### src/rtl/frame_receiver.sv
// Serial frame receiver: start, 2-bit channel id, BUFF_SIZE data bits, even parity, stop.
// Reports good frames per channel, parity errors and framing errors as one-cycle strobes.
module frame_receiver #(
  parameter int BUFF_SIZE    = 8,
  parameter int CLKS_PER_BIT = 4
) (
  input  logic                 clk,
  input  logic                 rst,
  input  logic                 rx,
  output logic [BUFF_SIZE-1:0] data_out,
  output logic [1:0]           ch_id,
  output logic                 valid_1,
  output logic                 valid_2,
  output logic                 valid_3,
  output logic                 parity_err,
  output logic                 frame_err,
  output logic                 busy
);

  localparam logic [2:0] IDLE   = 3'd0;
  localparam logic [2:0] START  = 3'd1;
  localparam logic [2:0] CHAN   = 3'd2;
  localparam logic [2:0] DATA   = 3'd3;
  localparam logic [2:0] PARITY = 3'd4;
  localparam logic [2:0] STOP   = 3'd5;
  localparam logic [2:0] BREAK  = 3'd6;

  localparam int TW = (CLKS_PER_BIT > 2) ? $clog2(CLKS_PER_BIT) : 1;
  localparam int CW = $clog2(BUFF_SIZE + 1);
  localparam int SW = BUFF_SIZE + 2;
  localparam logic [TW-1:0] HALF_TC  = TW'(CLKS_PER_BIT / 2 - 1);
  localparam logic [TW-1:0] FULL_TC  = TW'(CLKS_PER_BIT - 1);
  localparam logic [CW-1:0] LAST_CH  = CW'(1);
  localparam logic [CW-1:0] LAST_BIT = CW'(BUFF_SIZE - 1);

  logic                 rx_s1_q, rx_s2_q, rx_prev_q;
  logic [2:0]           state_q, state_d;
  logic [TW-1:0]        timer_q, timer_d;
  logic [CW-1:0]        bit_cnt_q, bit_cnt_d;
  logic [SW-1:0]        shift_q, shift_d;
  logic                 par_q, par_d;
  logic [BUFF_SIZE-1:0] data_q, data_d;
  logic [1:0]           ch_q, ch_d;
  logic [2:0]           valid_q, valid_d;
  logic                 perr_q, perr_d;
  logic                 ferr_q, ferr_d;
  logic                 rx_sync, fall, mid_bit;

  assign rx_sync = rx_s2_q;
  assign fall    = rx_prev_q & ~rx_sync;
  assign mid_bit = (timer_q == FULL_TC);

  always_ff @(posedge clk or posedge rst) begin
    if (rst) begin
      rx_s1_q   <= 1'b1;
      rx_s2_q   <= 1'b1;
      rx_prev_q <= 1'b1;
    end else begin
      rx_s1_q   <= rx;
      rx_s2_q   <= rx_s1_q;
      rx_prev_q <= rx_s2_q;
    end
  end

  always_comb begin
    state_d   = state_q;
    timer_d   = timer_q + TW'(1);
    bit_cnt_d = bit_cnt_q;
    shift_d   = shift_q;
    par_d     = par_q;
    data_d    = data_q;
    ch_d      = ch_q;
    valid_d   = 3'b000;
    perr_d    = 1'b0;
    ferr_d    = 1'b0;
    case (state_q)
      IDLE: begin
        timer_d = '0;
        if (fall) state_d = START;
      end
      START: begin
        if (timer_q == HALF_TC) begin
          timer_d = '0;
          state_d = rx_sync ? IDLE : CHAN;
        end
      end
      // channel and data bits share one LSB-first shift register: ch ends in [1:0]
      CHAN: begin
        if (mid_bit) begin
          timer_d = '0;
          shift_d = {rx_sync, shift_q[SW-1:1]};
          if (bit_cnt_q == LAST_CH) begin
            bit_cnt_d = '0;
            state_d   = DATA;
          end else begin
            bit_cnt_d = bit_cnt_q + CW'(1);
          end
        end
      end
      DATA: begin
        if (mid_bit) begin
          timer_d = '0;
          shift_d = {rx_sync, shift_q[SW-1:1]};
          if (bit_cnt_q == LAST_BIT) begin
            bit_cnt_d = '0;
            state_d   = PARITY;
          end else begin
            bit_cnt_d = bit_cnt_q + CW'(1);
          end
        end
      end
      PARITY: begin
        if (mid_bit) begin
          timer_d = '0;
          par_d   = rx_sync;
          state_d = STOP;
        end
      end
      STOP: begin
        if (mid_bit) begin
          timer_d = '0;
          data_d  = shift_q[SW-1:2];
          ch_d    = shift_q[1:0];
          state_d = IDLE;
          if (!rx_sync) begin
            ferr_d  = 1'b1;
            state_d = BREAK;
          end else if (shift_q[1:0] == 2'd0) begin
            ferr_d = 1'b1;
          end else if ((^shift_q) != par_q) begin
            perr_d = 1'b1;
          end else begin
            case (shift_q[1:0])
              2'd1:    valid_d = 3'b001;
              2'd2:    valid_d = 3'b010;
              default: valid_d = 3'b100;
            endcase
          end
        end
      end
      BREAK: begin
        timer_d = '0;
        if (rx_sync) state_d = IDLE;
      end
      default: begin
        timer_d = '0;
        state_d = IDLE;
      end
    endcase
  end

  always_ff @(posedge clk or posedge rst) begin
    if (rst) begin
      state_q   <= IDLE;
      timer_q   <= '0;
      bit_cnt_q <= '0;
      shift_q   <= '0;
      par_q     <= 1'b0;
      data_q    <= '0;
      ch_q      <= 2'd0;
      valid_q   <= 3'b000;
      perr_q    <= 1'b0;
      ferr_q    <= 1'b0;
    end else begin
      state_q   <= state_d;
      timer_q   <= timer_d;
      bit_cnt_q <= bit_cnt_d;
      shift_q   <= shift_d;
      par_q     <= par_d;
      data_q    <= data_d;
      ch_q      <= ch_d;
      valid_q   <= valid_d;
      perr_q    <= perr_d;
      ferr_q    <= ferr_d;
    end
  end

  assign data_out   = data_q;
  assign ch_id      = ch_q;
  assign valid_1    = valid_q[0];
  assign valid_2    = valid_q[1];
  assign valid_3    = valid_q[2];
  assign parity_err = perr_q;
  assign frame_err  = ferr_q;
  assign busy       = (state_q != IDLE);

endmodule

### config.mk
export PLATFORM = asap7
export DESIGN_NAME = frame_receiver
export DESIGN_NICKNAME = d
export VERILOG_FILES = /design/src/rtl/frame_receiver.sv
export SDC_FILE = /design/constraint.sdc
export NUM_CORES = 1
export LEC_CHECK = 0
export ABC_CLOCK_PERIOD_IN_PS = 205
export BUFFER_PORTS_ARGS = -buffer_cell BUFx2_ASAP7_75t_R
export CAP_MARGIN = 20
export CORE_ASPECT_RATIO = 0.9
export CORE_UTILIZATION = 35
export CORNER = BC
export DETAILED_ROUTE_END_ITERATION = 8
export GPL_TIMING_DRIVEN = 0
export HOLD_SLACK_MARGIN = 2.0
export PLACE_DENSITY_LB_ADDON = 0.1
export SETUP_SLACK_MARGIN = 50.0
export SLEW_MARGIN = 5
export SYNTH_ARGS = -nofsm -noshare
export SYNTH_HDL_FRONTEND = slang
export SYNTH_SLANG_ARGS = --single-unit
### constraint.sdc
# times in ps, capacitances in fF
create_clock -name clk -period 205 [get_ports clk]
set_input_delay 0 -clock clk [delete_from_list [all_inputs] [get_ports clk]]
set_output_delay 0 -clock clk [all_outputs]
set_load 0.5 [all_outputs]
Word-level counts from Yosys, hierarchy flattened
Index checks and enable logic that the tools add are counted.
- mux-type cells: 35
- reductions and logical operators: 12
- bitwise operators: 2
- eq/ne operators: 22
- add/sub/neg operators: 2
- operators by type and width (cell ; number):
    3-bit 2-to-1 mux ; 15
    3-bit case mux with 7 select lines ; 1
    2-bit != test, second input constant ; 9
    4-bit 2-to-1 mux ; 4
    10-bit XOR reduction ; 1
    3-bit == test, second input constant ; 3
    1-bit 2-to-1 mux ; 9
    9-bit AND reduction ; 1
    4-bit case mux with 2 select lines ; 1
    3-bit by 2-bit == test with 1-bit output, second input constant ; 2
    2-bit 2-to-1 mux ; 3
    3-bit case mux with 2 select lines ; 1
    2-bit AND reduction ; 3
    4-bit by 1-bit adder with 4-bit output, second input constant ; 1
    2-bit by 1-bit == test with 1-bit output, second input constant ; 2
    2-bit == test, second input constant ; 2
    4-bit by 1-bit == test with 1-bit output, second input constant ; 1
    4-bit by 3-bit == test with 1-bit output, second input constant ; 1
    2-bit case mux with 2 select lines ; 1
    4-bit OR reduction ; 1
    3-bit by 1-bit == test with 1-bit output, second input constant ; 1
    3-bit logical NOT ; 1
    3-bit AND reduction ; 1
    3-bit nonzero test ; 1
    7 further kinds ; 7
- flip-flop bits (word level): 38
- logic and storage cells: 86
- input bits: 3
- output and inout port bits: 16

Longest topological paths before layout
Gate-level depths: netlist (run 1).
- word-level depth: 7
- gate-level depth with buffers: 6
- gate-level depth less buffers: 5

Worst setup path before layout (run 1)
OpenSTA, ideal clock, no wires.
- kind: reg2reg
- from: register shift_q[1]
- to: register valid_q[0]
- data arrival time: 165.8 ps
- library setup time: 14.9 ps
- path buffers: 0
- period minus slack after synthesis: 180.8 ps
- path slack: 24.2 ps
- stages on the path, launching flop included: 6
- required time: 190.1 ps
- path through: DFFASRHQNx1 > XOR2x1 > XNOR2x1 > XNOR2x1 > XNOR2x1 > AND4x2
- longest elaborated chain between the ends: 7
- RTL lines (element ; line ; text):
    from (decl) ; 40 ; logic [SW-1:0] shift_q, shift_d;
    from (signal assigned) ; 168 ; shift_q <= shift_d;
    2-bit == test, or another cell as far along ; 133 ; case (shift_q[1:0])
    3-bit case mux with 2 select lines or 1-bit != test (tied branches) ; 133, 130 ;
    3-bit 2-to-1 mux ; 130 ; end else if ((^shift_q) != par_q) begin
    3-bit 2-to-1 mux * ; 128 ; end else if (shift_q[1:0] == 2'd0) begin
    3-bit 2-to-1 mux * ; 125 ; if (!rx_sync) begin
    3-bit 2-to-1 mux * ; 120 ; if (mid_bit) begin
    3-bit 2-to-1 mux * ; 76 ; case (state_q)
    via valid_d[0] ; 44 ; logic [2:0] valid_q, valid_d;
    to (signal assigned) ; 172 ; valid_q <= valid_d;
    to (decl) ; 44 ;
The timed path passes the listed nets; every way through them passes the cells marked *.
A chain may end at the register's enable or synchronous reset.

Final worst setup path (run 1)
- from: register shift_q[1]
- to: register valid_q[1]
The elaborated chain is that of the path after synthesis.

==> results of run 1 <==
[layer usage]
layer,GRT usage,up-vias,wire length (um)
M1,-,755,-
M6,0,0,0
M7,0,-,0
M5,0.0199,0,14
M3,0.106,83,249
M2,0.129,1128,238
M4,0.0167,15,32
[layout make-up]
cell class / count / area (sq um)
fillers: 454 / 39.7
flip-flops and latches: 38 / 14.4
multi-input cells: 110 / 12.8
repair buffers: 59 / 5.45
well taps: 62 / 1.81
tie cells: 38 / 1.66
inverters: 29 / 1.27
plain buffers: 7 / 1.01
clock buffers: 6 / 0.539
[repair_timing]
item | 4_1_cts | 5_1_grt
setup buffers | 27 | 1
endpoints found under the setup margin | 33 | 32
gates cloned | 1 | 2
hold endpoints to repair | 20 | 0
pin swaps | 6 | 6
hold buffers | 8 | 0
gates resized for setup | 13 | 7
[cell usage in the layout, fill, tap and decap left out, drive strengths merged, types with 8 or more instances in the layout]
cell,n
DFFASRHQN,38
NAND2,19
TIEHI,38
AND2,14
BUF,72
XNOR2,10
OA21,21
INV,29
AND4,8
AOI21,9
[power breakdown]
part           switching (mW)  leakage [nW]  internal (mW)  total, mW
Sequential             0.0757          4.23          0.388      0.464
Clock                  0.0862         0.370         0.0550      0.141
Combinational           0.439          18.2          0.555      0.994
Total                   0.601          22.8          0.998       1.60
[state kept, by name, indices dropped and copies added, names as in the netlist]
register / flops
par_q: 1
ch_id: 2
parity_err: 1
bit_cnt_q: 4
data_out: 8
timer_q: 2
shift_q: 10
rx_s1_q: 1
frame_err: 1
state_q: 3
rx_prev_q: 1
valid_q: 3
rx_s2_q: 1
[worst min-delay path: stages]
cell	delay (ps)
BUFx2	10
BUFx2	12
BUFx2	12
BUFx2	12
BUFx2	12
[path summary, 6_finish.rpt]
check | to | slack [ps] | startpoint
setup / recovery | valid_q[1] | 34 | shift_q[1]
hold / removal | rx_s1_q | 6 | rx
setup reg to reg | valid_q[1] | 34 | shift_q[1]
hold reg to reg | rx_s2_q | 32 | rx_s1_q
max in group asynchronous | rx_s2_q | 146 | rst
min in group asynchronous | timer_q[1] | 11 | rst
[logic make-up after synthesis]
family,Yosys count
AO/OA/AOI/OAI,45
XOR/XNOR,12
buffers and inverters,36
flip-flops,38
other,1
AND/OR/NAND/NOR,53
==> reports/metrics.csv, run 1 <==
stage,metric,value,unit
drt,drt_iter0_markers,19,
worst_setup_path,worst_ep_required_time,230,ps
sta,setup_tns,0,ps
placement,placedCellCount,304,
cells_and_area,nNetsFinal,291,
cells_and_area,design_area,38.9,sq um
floorplanning,pin_count,19,
synth,netlist.area_leader.share,0.513,
worst_setup_path,crit_family,XOR/XNOR gates,
power_and_ir_drop,power_density,41100,nW/um^2
floorplanning,rows,31,
synth,ys_dominant_reg_cell,DFFASRHQNx1,
drt,drc,0,
worst_setup_path,crit_slowest_cell,DFFASRHQNx1,
sta,fin_crit_sh,0.832,
worst_setup_path,crit_arrival,196,ps
floorplanning,die_area,120,sq um
floorplanning,start_util,0.357,
synth,async_reset_ff_frac,1.00,
hold_path,hold_depth,5,
floorplanning,die_x,11.4,um
drt,vias,1981,
synth,ys_seq_area_frac,0.513,
sta,post-route-min-period,171,ps
synth,synthTopCellsByArea,"DFFASRHQNx1 51%, OA21x2 7.6%, NAND2x1 5.9%",
clocking,cts_sinks,38,
sta,hold_violations,0,
synth,synthCells,185,
worst_setup_path,crit_type,reg2reg,
worst_setup_path,crit_cells,5,
clocking,insertion_delay,38,ps
flow_run,max-cap-violations,0,
worst_setup_path,crit_top_cell,XNOR2x1,
synth,ys_warn_count,1,
drt,drtAntennaViolNets,0,
worst_setup_path,cp_num_buf_inv,0,
drt,drtPass1Iterations,2,
global_route,grt_pass1_wl,839,um
synth,ys_seq_elements,38,
cells_and_area,area_growth,38.5,%
clocking,cts_max_path_buffers,2,
sta,slew_violations,0,
global_route,grt_pass1_vias,1767,
outcome,status,"finished, final reports clean",
clocking,cts_tree,built,
clocking,cts_buffers,5,
worst_setup_path,crit_path_max_fanout,4,
sta,fmaxAchievable,5.86,GHz
worst_setup_path,end_kind,flop,
power_and_ir_drop,finalPower,1.60,mW
sta,timing.slew.headroom,0.854,
global_route,grt_max_degree,20,
cells_and_area,finalNonFillerCells,349,
cells_and_area,drive_above_1_share,0.446,
synth,synth_commonest_cells,"38 x DFFASRHQNx1, 29 x INVx1, 21 x OA21x2",
global_route,grt_usage,0.0554,
synth,synth_most_common_cell,DFFASRHQNx1,
cells_and_area,final_core_util,0.495,
global_route,grt_overflow,0,
synth,synthSimpleGateAreaFrac,0.175,
clocking,cts_root_buffer,BUFx2,
clocking,h-tree-depth,2,
hold_path,hold_class,in2reg,
sta,rsz0062_at_grt,yes,
synth,synthAdderAreaFrac,0,
sta,fin_skew,3.14,ps
clocking,clk_pin_slew,25,ps
drt,wl_per_cell,1.54,um
sta,setup_viol,0,
synth,syn_avg_cell_area,0.152,sq um
synth,yosysTopAreaCell,DFFASRHQNx1,
worst_setup_path,path_cells,"XOR2x1, XNOR2x1, XNOR2x1, XNOR2x1, AND4x2",
placement,pre_cts_ws,20.5,ps
power_and_ir_drop,leakage,22.8,nW
drt,via_per_inst,5.68,
placement,place.gp.congestion,0.556,
placement,hpwl,349,um
placement,io_buffers,18,
floorplanning,core_area,78.6,sq um
synth,synth-compound-area-share,0.174,
synth,synth.distinct_cells,27,
sta,hold_slack,6.40,ps
worst_setup_path,critPathMaxStageDelay,51,ps
cells_and_area,diodes,0,
sta,tightest_slew,46.7,ps
sta,setup_slack,34.4,ps
synth,synth_xor_area_frac,0.0711,
synth,synth_comb_area_leader,simple AND/OR/NAND/NOR gates,
synth,netlist_area,28.1,sq um
drt,wl,536,um
worst_setup_path,reg2reg_depth,5,
placement,dpl_cell_area,34.1,sq um
power_and_ir_drop,vdd_drop_max,8600,uV
floorplanning,die_h,10.5,um
worst_setup_path,start_kind,flop,
Power figures use the tool's default switching activity.
==> inputs of run 2 (changes only) <==
Settings changed: ABC_AREA set to 1, ABC_CLOCK_PERIOD_IN_PS 205 to 150.
Clock period 205 ps to 150 ps, I/O delays scaled along.
==> run 2 against run 1 <==
Net effect:
- the run now ends with negative setup slack unresolved
- maximum frequency fell by 1.2%
- clock skew rose by 0.29 ps
- sequential share of layout area fell by 2.4 points
- die area rose by 7.8%
- largest cell class is now multi-input gates
- highest routed layer unchanged
==> reports/metrics.csv, run 2 <==
stage,metric,value,unit,change
hold_path,hold_class,in2reg,,unchanged
flow_run,max-cap-violations,0,,unchanged
clocking,clk_pin_slew,25,ps,about the same
synth,ys_dominant_reg_cell,DFFASRHQNx1,,unchanged
floorplanning,die_x,11.9,um,was 11.4 um
worst_setup_path,rr_endpoint,data_out[3],,was valid_q[1]
synth,synthTopCellsByArea,"DFFASRHQNx1 47%, NOR2x1 8.0%, AO21x1 6.5%",,"was DFFASRHQNx1 51%, OA21x2 7.6%, NAND2x1 5.9%"
synth,ys_seq_area_frac,0.468,,was 0.513
cells_and_area,area_growth,35.2,%,was 38.5%
synth,netlist_area,30.8,sq um,was 28.1 sq um
global_route,grt_usage,0.0544,,was 0.0554
worst_setup_path,reg2reg_depth,6,,was 5
drt,drtAntennaViolNets,0,,unchanged
worst_setup_path,end_kind,flop,,unchanged
sta,rsz0062_at_grt,yes,,unchanged
drt,via_per_inst,5.42,,was 5.68
worst_setup_path,start_kind,flop,,unchanged
clocking,cts_buffers,5,,unchanged
drt,vias,2109,,"was 1,981"
clocking,cts_tree,built,,unchanged
global_route,grt_overflow,0,,unchanged
floorplanning,core_area,84.9,sq um,was 78.6 sq um
clocking,insertion_delay,39,ps,was 38 ps
synth,async_reset_ff_frac,1.00,,unchanged
synth,synth.distinct_cells,29,,was 27
clocking,h-tree-depth,2,,unchanged
outcome,violations,negative setup slack,,
synth,yosysTopAreaCell,DFFASRHQNx1,,unchanged
power_and_ir_drop,power.share.sequential,0.284,,was 0.290
worst_setup_path,crit_arrival,198,ps,was 196 ps
worst_setup_path,crit_path_max_fanout,8,,was 4
power_and_ir_drop,intPower,0.731,mW,was 0.998 mW
drt,drtPass1Iterations,3,,was 2
drt,drc,0,,unchanged
clocking,cts_max_path_buffers,2,,unchanged
power_and_ir_drop,vdd_drop_max,7540,uV,was 8600 uV
drt,wl,537,um,was 536 um
floorplanning,die_h,10.9,um,was 10.5 um
sta,fin_crit_sh,1.15,,was 0.832
power_and_ir_drop,clockPowerShare,0.198,,was 0.088
worst_setup_path,rrSetupSlack,-23,ps,was 34 ps
synth,synth_commonest_cells,"38 x DFFASRHQNx1, 38 x INVx1, 28 x NOR2x1",,"was 38 x DFFASRHQNx1, 29 x INVx1, 21 x OA21x2"
drt,wl_per_cell,1.38,um,was 1.54 um
power_and_ir_drop,switching_share,0.428,,was 0.376
floorplanning,pin_count,19,,unchanged
worst_setup_path,reg2reg_from,state_q[2],,was shift_q[1]
cells_and_area,final_core_util,0.490,,was 0.495
sta,hold_violations,0,,unchanged
sta,tightest_slew,129,ps,was 46.7 ps
synth,netlist.area_leader.share,0.468,,was 0.513
cells_and_area,layout_common_cells,"43 x BUFx3, 38 x DFFASRHQNx1, 38 x TIEHIx1",,"was 38 x DFFASRHQNx1, 38 x TIEHIx1, 32 x BUFx2"
power_and_ir_drop,power_density,30700,nW/um^2,"was 41,100 nW/um^2"
synth,ys_warn_count,1,,unchanged
floorplanning,die_area,129,sq um,was 120 sq um
hold_path,hold_depth,5,,unchanged
worst_setup_path,worst_ep_required_time,176,ps,was 230 ps
placement,place.gp.congestion,0.507,,was 0.556
worst_setup_path,crit_type,reg2reg,,unchanged
power_and_ir_drop,finalPower,1.28,mW,was 1.60 mW
cells_and_area,seq_area,14.4,sq um,unchanged
global_route,grt_max_degree,39,,was 20
sta,slew_violations,0,,unchanged
drt,drt_iter0_markers,35,,was 19
floorplanning,start_util,0.362,,was 0.357
cells_and_area,diodes,0,,unchanged
clocking,cts_sinks,38,,unchanged
synth,ys_seq_elements,38,,unchanged
sta,timing.slew.headroom,0.596,,was 0.854
floorplanning,rows,32,,was 31
synth,synthCells,221,,was 185
power_and_ir_drop,pwr-share-comb,0.518,,was 0.622
sta,fmaxAchievable,5.79,GHz,was 5.86 GHz
cells_and_area,multiInputGateArea,14.4,sq um,was 12.8 sq um
cells_and_area,top_register,shift_q,,unchanged
outcome,status,"finished, violations left",,"was finished, final reports clean"
sta,fin_skew,3.42,ps,was 3.14 ps
placement,hpwl,359,um,was 349 um
cells_and_area,nFillCells,467,,was 454
placement,io_buffers,18,,unchanged
synth,syn_avg_cell_area,0.139,sq um,was 0.152 sq um
global_route,grt_pass1_vias,1945,,"was 1,767"
cells_and_area,largest_reg_flops,10,,unchanged
sta,post-route-min-period,173,ps,was 171 ps
power_and_ir_drop,power_switching,0.546,mW,was 0.601 mW
cells_and_area,drive_above_1_share,0.363,,was 0.446
sta,setup_slack,-22.6,ps,was 34.4 ps
hold_path,hold_end,rx_s1_q,,unchanged
cells_and_area,nNetsFinal,327,,was 291
power_and_ir_drop,leakage,24.2,nW,was 22.8 nW
clocking,cts_root_buffer,BUFx2,,unchanged
hold_path,min_from,rx,,unchanged
sta,setup_viol,34,,was 0
cells_and_area,final_common_cell,BUFx3,,
global_route,grt_pass1_wl,905,um,was 839 um
## run 2: power groups by stage
stage	Clock, mW	Sequential (mW)	Combinational (mW)
3_5_place_dp	0	0.388	0.529
5_1_grt	0.270	0.366	0.693
4_1_cts	0.259	0.363	0.647
6_report	0.253	0.363	0.662
2_1_floorplan	0	0.380	0.479
3_3_place_gp	0	0.387	0.529
## run 2: what timing repair did
item | CTS | global route
endpoints found under the setup margin | 51 | 51
gates resized for setup | 32 | 8
hold endpoints to repair | 36 | 0
hold buffers | 6 | 0
setup buffers | 25 | 6
cloned | 4 | 0
pin swaps | 22 | 11
## run 2: cell families after synthesis
logic type	share of synthesized area
AOI/OAI and AO/OA	0.149
and+or+nand+nor	0.232
DFF	0.468
other	0.00142
buffers and inverters	0.0919
xor gates and xnor gates	0.0573
## run 2: worst max path at each step
stage                        endpoint  slack [ps]  depth (start not counted)  startpoint
final                     data_out[3]         -23                          6  state_q[2]
after global routing       state_q[0]         -29                          8  state_q[2]
after CTS                  state_q[0]         -21                          8  state_q[2]
after detailed placement  data_out[5]         -27                          6  state_q[0]
after global placement    data_out[5]         -27                          6  state_q[0]
after floorplan            state_q[0]         -17                          7  state_q[2]
## run 2: worst max-delay path, cell delays in order (launching register included)
cell	delay, ps
DFFASRHQNx1	61
INVx3	15
AND3x4	23
NAND2x2	14
BUFx6f	22
NOR2x2	8
AO21x1	12
## run 2: through the flow
step	cell area, sq um	instances	TNS, ps	worst slack (ps)	hold slack (ps)
final	41.6	389	-510	-22.6	5.46
after floorplan	32.7	258	-287	-16.8	-9.97
after CTS	40.6	383	-446	-20.9	3.88
after global placement	35.9	340	-600	-26.7	1.12
after global routing	41.6	389	-684	-29.1	4.14
after detailed placement	35.9	340	-591	-26.6	1.14
## run 2: cell type report
cell class	count	area share
Tap cell	64	0.0449
Timing Repair Buffer	59	0.127
Sequential cell	38	0.346
Clock buffer	8	0.0203
Multi-Input combinational cell	131	0.347
Buffer	7	0.0221
Inverter	44	0.0519
Tie cell	38	0.0400
## run 2: metal layers
layer	track usage	wire [um]	vias up
M1	-	-	852
M2	0.138	240	1180
M3	0.0999	254	61
M4	0.0184	32	16
M5	0.0120	10	0
M6	0	0	0
M7	0	0	-
==> inputs of run 3 (changes only) <==
Settings changed: ABC_CLOCK_PERIOD_IN_PS 150 to 180, CTS_CLUSTER_DIAMETER set to 25.
Clock period 150 ps to 180 ps, I/O delays scaled along.
==> run 3 against run 2 <==
Net effect:
- the run now ends clean
- clock skew is essentially flat
- sequential share of layout area grew 0.21 points
- combinational power shrank 17%
- wire length grew 0.37%
- power shrank 20%
- utilization shrank 0.29 points
- hold slack lost 2.1 ps
- non-clock buffer count is the same
- register-to-register slack gained 35 ps
- die area is the same
- largest cell class is now flip-flops and latches
==> reports/metrics.csv, run 3 (synthesized netlist as in run 2, its figures left out) <==
stage,metric,value,unit,change
outcome,status,"finished, final reports clean",,"was finished, violations left"
drt,drtPass1Iterations,3,,unchanged
cells_and_area,largest_reg_flops,10,,unchanged
worst_setup_path,worst_ep_required_time,207,ps,was 176 ps
clocking,clk_pin_slew,25,ps,about the same
global_route,grt_max_degree,18,,was 39
global_route,grt_most_used_layer,M2,,unchanged
cells_and_area,drive_above_1_share,0.361,,was 0.363
worst_setup_path,reg2reg_from,state_q[2],,unchanged
clocking,cts_buffers,5,,unchanged
floorplanning,die_area,129,sq um,unchanged
cells_and_area,diodes,0,,unchanged
clocking,cts_max_path_buffers,2,,unchanged
floorplanning,rows,32,,unchanged
clocking,cts_tree,built,,unchanged
worst_setup_path,end_kind,flop,,unchanged
cells_and_area,nNetsFinal,327,,unchanged
floorplanning,start_util,0.362,,unchanged
drt,via_per_inst,5.47,,was 5.42
sta,tightest_slew,42.8,ps,was 129 ps
sta,slew_violations,0,,unchanged
drt,wl_m3,253,um,was 254 um
power_and_ir_drop,leakage,23.5,nW,was 24.2 nW
power_and_ir_drop,vdd_drop_max,6750,uV,was 7540 uV
global_route,use_m4,0.0180,,was 0.0184
worst_setup_path,crit_arrival,194,ps,was 198 ps
placement,place.gp.congestion,0.517,,was 0.507
global_route,grt_usage,0.0540,,was 0.0544
global_route,grt_pass1_vias,1953,,"was 1,945"
sta,setup_tns,0,ps,was -510 ps
sta,rsz0062_at_grt,yes,,unchanged
worst_setup_path,rr_endpoint,data_out[4],,was data_out[3]
sta,hold_violations,0,,unchanged
global_route,grt_pass1_wl,894,um,was 905 um
drt,wl_per_cell,1.39,um,was 1.38 um
sta,fmaxAchievable,5.97,GHz,was 5.79 GHz
flow_run,max-cap-violations,0,,unchanged
worst_setup_path,crit_path_max_fanout,8,,unchanged
clocking,cts_root_buffer,BUFx2,,unchanged
drt,drt_iter0_markers,27,,was 35
floorplanning,pin_count,19,,unchanged
cells_and_area,layout_common_cells,"38 x DFFASRHQNx1, 38 x TIEHIx1, 35 x INVx1",,"was 43 x BUFx3, 38 x DFFASRHQNx1, 38 x TIEHIx1"
sta,fin_skew,3.42,ps,about the same
drt,drc,0,,unchanged
clocking,insertion_delay,38,ps,was 39 ps
cells_and_area,final_core_util,0.487,,was 0.490
sta,timing.slew.headroom,0.866,,was 0.596
cells_and_area,nFillCells,486,,was 467
worst_setup_path,reg2reg_depth,6,,unchanged
placement,io_buffers,18,,unchanged
global_route,grt_overflow,0,,unchanged
sta,fin_crit_sh,0.930,,was 1.15
cells_and_area,top_register,shift_q,,unchanged
floorplanning,core_area,84.9,sq um,unchanged
clocking,h-tree-depth,2,,unchanged
drt,vias,2121,,"was 2,109"
cells_and_area,area_growth,34.4,%,was 35.2%
hold_path,hold_class,in2async,,was in2reg
drt,wl_m2,242,um,was 240 um
clocking,cts_sinks,38,,unchanged
floorplanning,die_x,11.9,um,unchanged
sta,setup_viol,0,,was 34
worst_setup_path,rrSetupSlack,13,ps,was -23 ps
worst_setup_path,start_kind,flop,,unchanged
floorplanning,die_h,10.9,um,unchanged
sta,post-route-min-period,167,ps,was 173 ps
global_route,grt_use_m3,0.0989,,was 0.0999
global_route,m2_usage,0.134,,was 0.138
drt,drtAntennaViolNets,0,,unchanged
placement,hpwl,380,um,was 359 um
drt,routed-wl-m4,31,um,was 32 um
worst_setup_path,crit_type,reg2reg,,unchanged
drt,wl,539,um,was 537 um
power_and_ir_drop,power_density,24800,nW/um^2,"was 30,700 nW/um^2"
[run 3: cell count changes in the layout (fill, tap and decap cells not counted), sizes merged]
cell,delta
BUF,-2
INV,+1
[run 3: per-stage QoR]
stage | area [sq um] | hold slack (ps) | std cells | total power [mW] | setup slack [ps]
4_1_cts | 40.3 | 2.65 | 384 | 1.00 | 12.9
6_report | 41.3 | 3.35 | 388 | 1.03 | 12.6
2_1_floorplan | 32.7 | -9.97 | 258 | 0.716 | 13.2
3_5_place_dp | 36.3 | 1.13 | 342 | 0.768 | 1.88
3_3_place_gp | 35.9 | 1.08 | 340 | 0.763 | 2.86
5_1_grt | 41.3 | 2.12 | 388 | 1.07 | 5.65
[run 3: where the power goes]
group	internal, mW	leakage [nW]	total (mW)	switching [mW]
Clock	0.0656	0.419	0.171	0.105
Combinational	0.246	19.2	0.552	0.306
Sequential	0.259	3.92	0.303	0.0438
[run 3: worst max-delay path by stage]
stage	startpoint	endpoint	slack, ps	depth (start not counted)
after floorplan	state_q[2]	state_q[0]	13	7
after global placement	state_q[2]	state_q[0]	3	7
after detailed placement	state_q[0]	data_out[4]	2	6
after CTS	state_q[2]	state_q[1]	13	7
after global routing	state_q[2]	state_q[0]	6	8
final	state_q[2]	data_out[4]	13	6
[run 3: layout make-up]
cell class / instances / area (sq um) / area share
buffer: 7 / 0.919 / 0.0222
clock buffer: 6 / 0.539 / 0.0131
clock inverter: 1 / 0.0729 / 0.00176
inverter: 44 / 2.17 / 0.0526
multi-input combinational: 131 / 14.4 / 0.348
sequential: 38 / 14.4 / 0.348
tap: 64 / 1.87 / 0.0451
tie: 38 / 1.66 / 0.0402
timing repair buffer: 59 / 5.32 / 0.129
[run 3: repair_timing]
item	CTS	global route
setup endpoints to repair	36	36
pin swaps	12	14
resized for setup	15	16
hold buffers	8	0
endpoints found under the hold margin	22	0
setup buffers	23	4
gates cloned	4	0
[run 3: critical path, stage by stage, from the launching register on]
cell and delay (ps):
DFFASRHQNx1 57, INVx3 14, AND3x4 23, NAND2x2 15, BUFx6f 22, NOR2x2 8
AO21x1 12
[run 3: per-layer routing]
layer / part of all wire / vias up
M7: 0 / -
M6: 0 / 0
M5: 0.019 / 0
M4: 0.058 / 18
M3: 0.47 / 68
M2: 0.45 / 1184
M1: - / 851
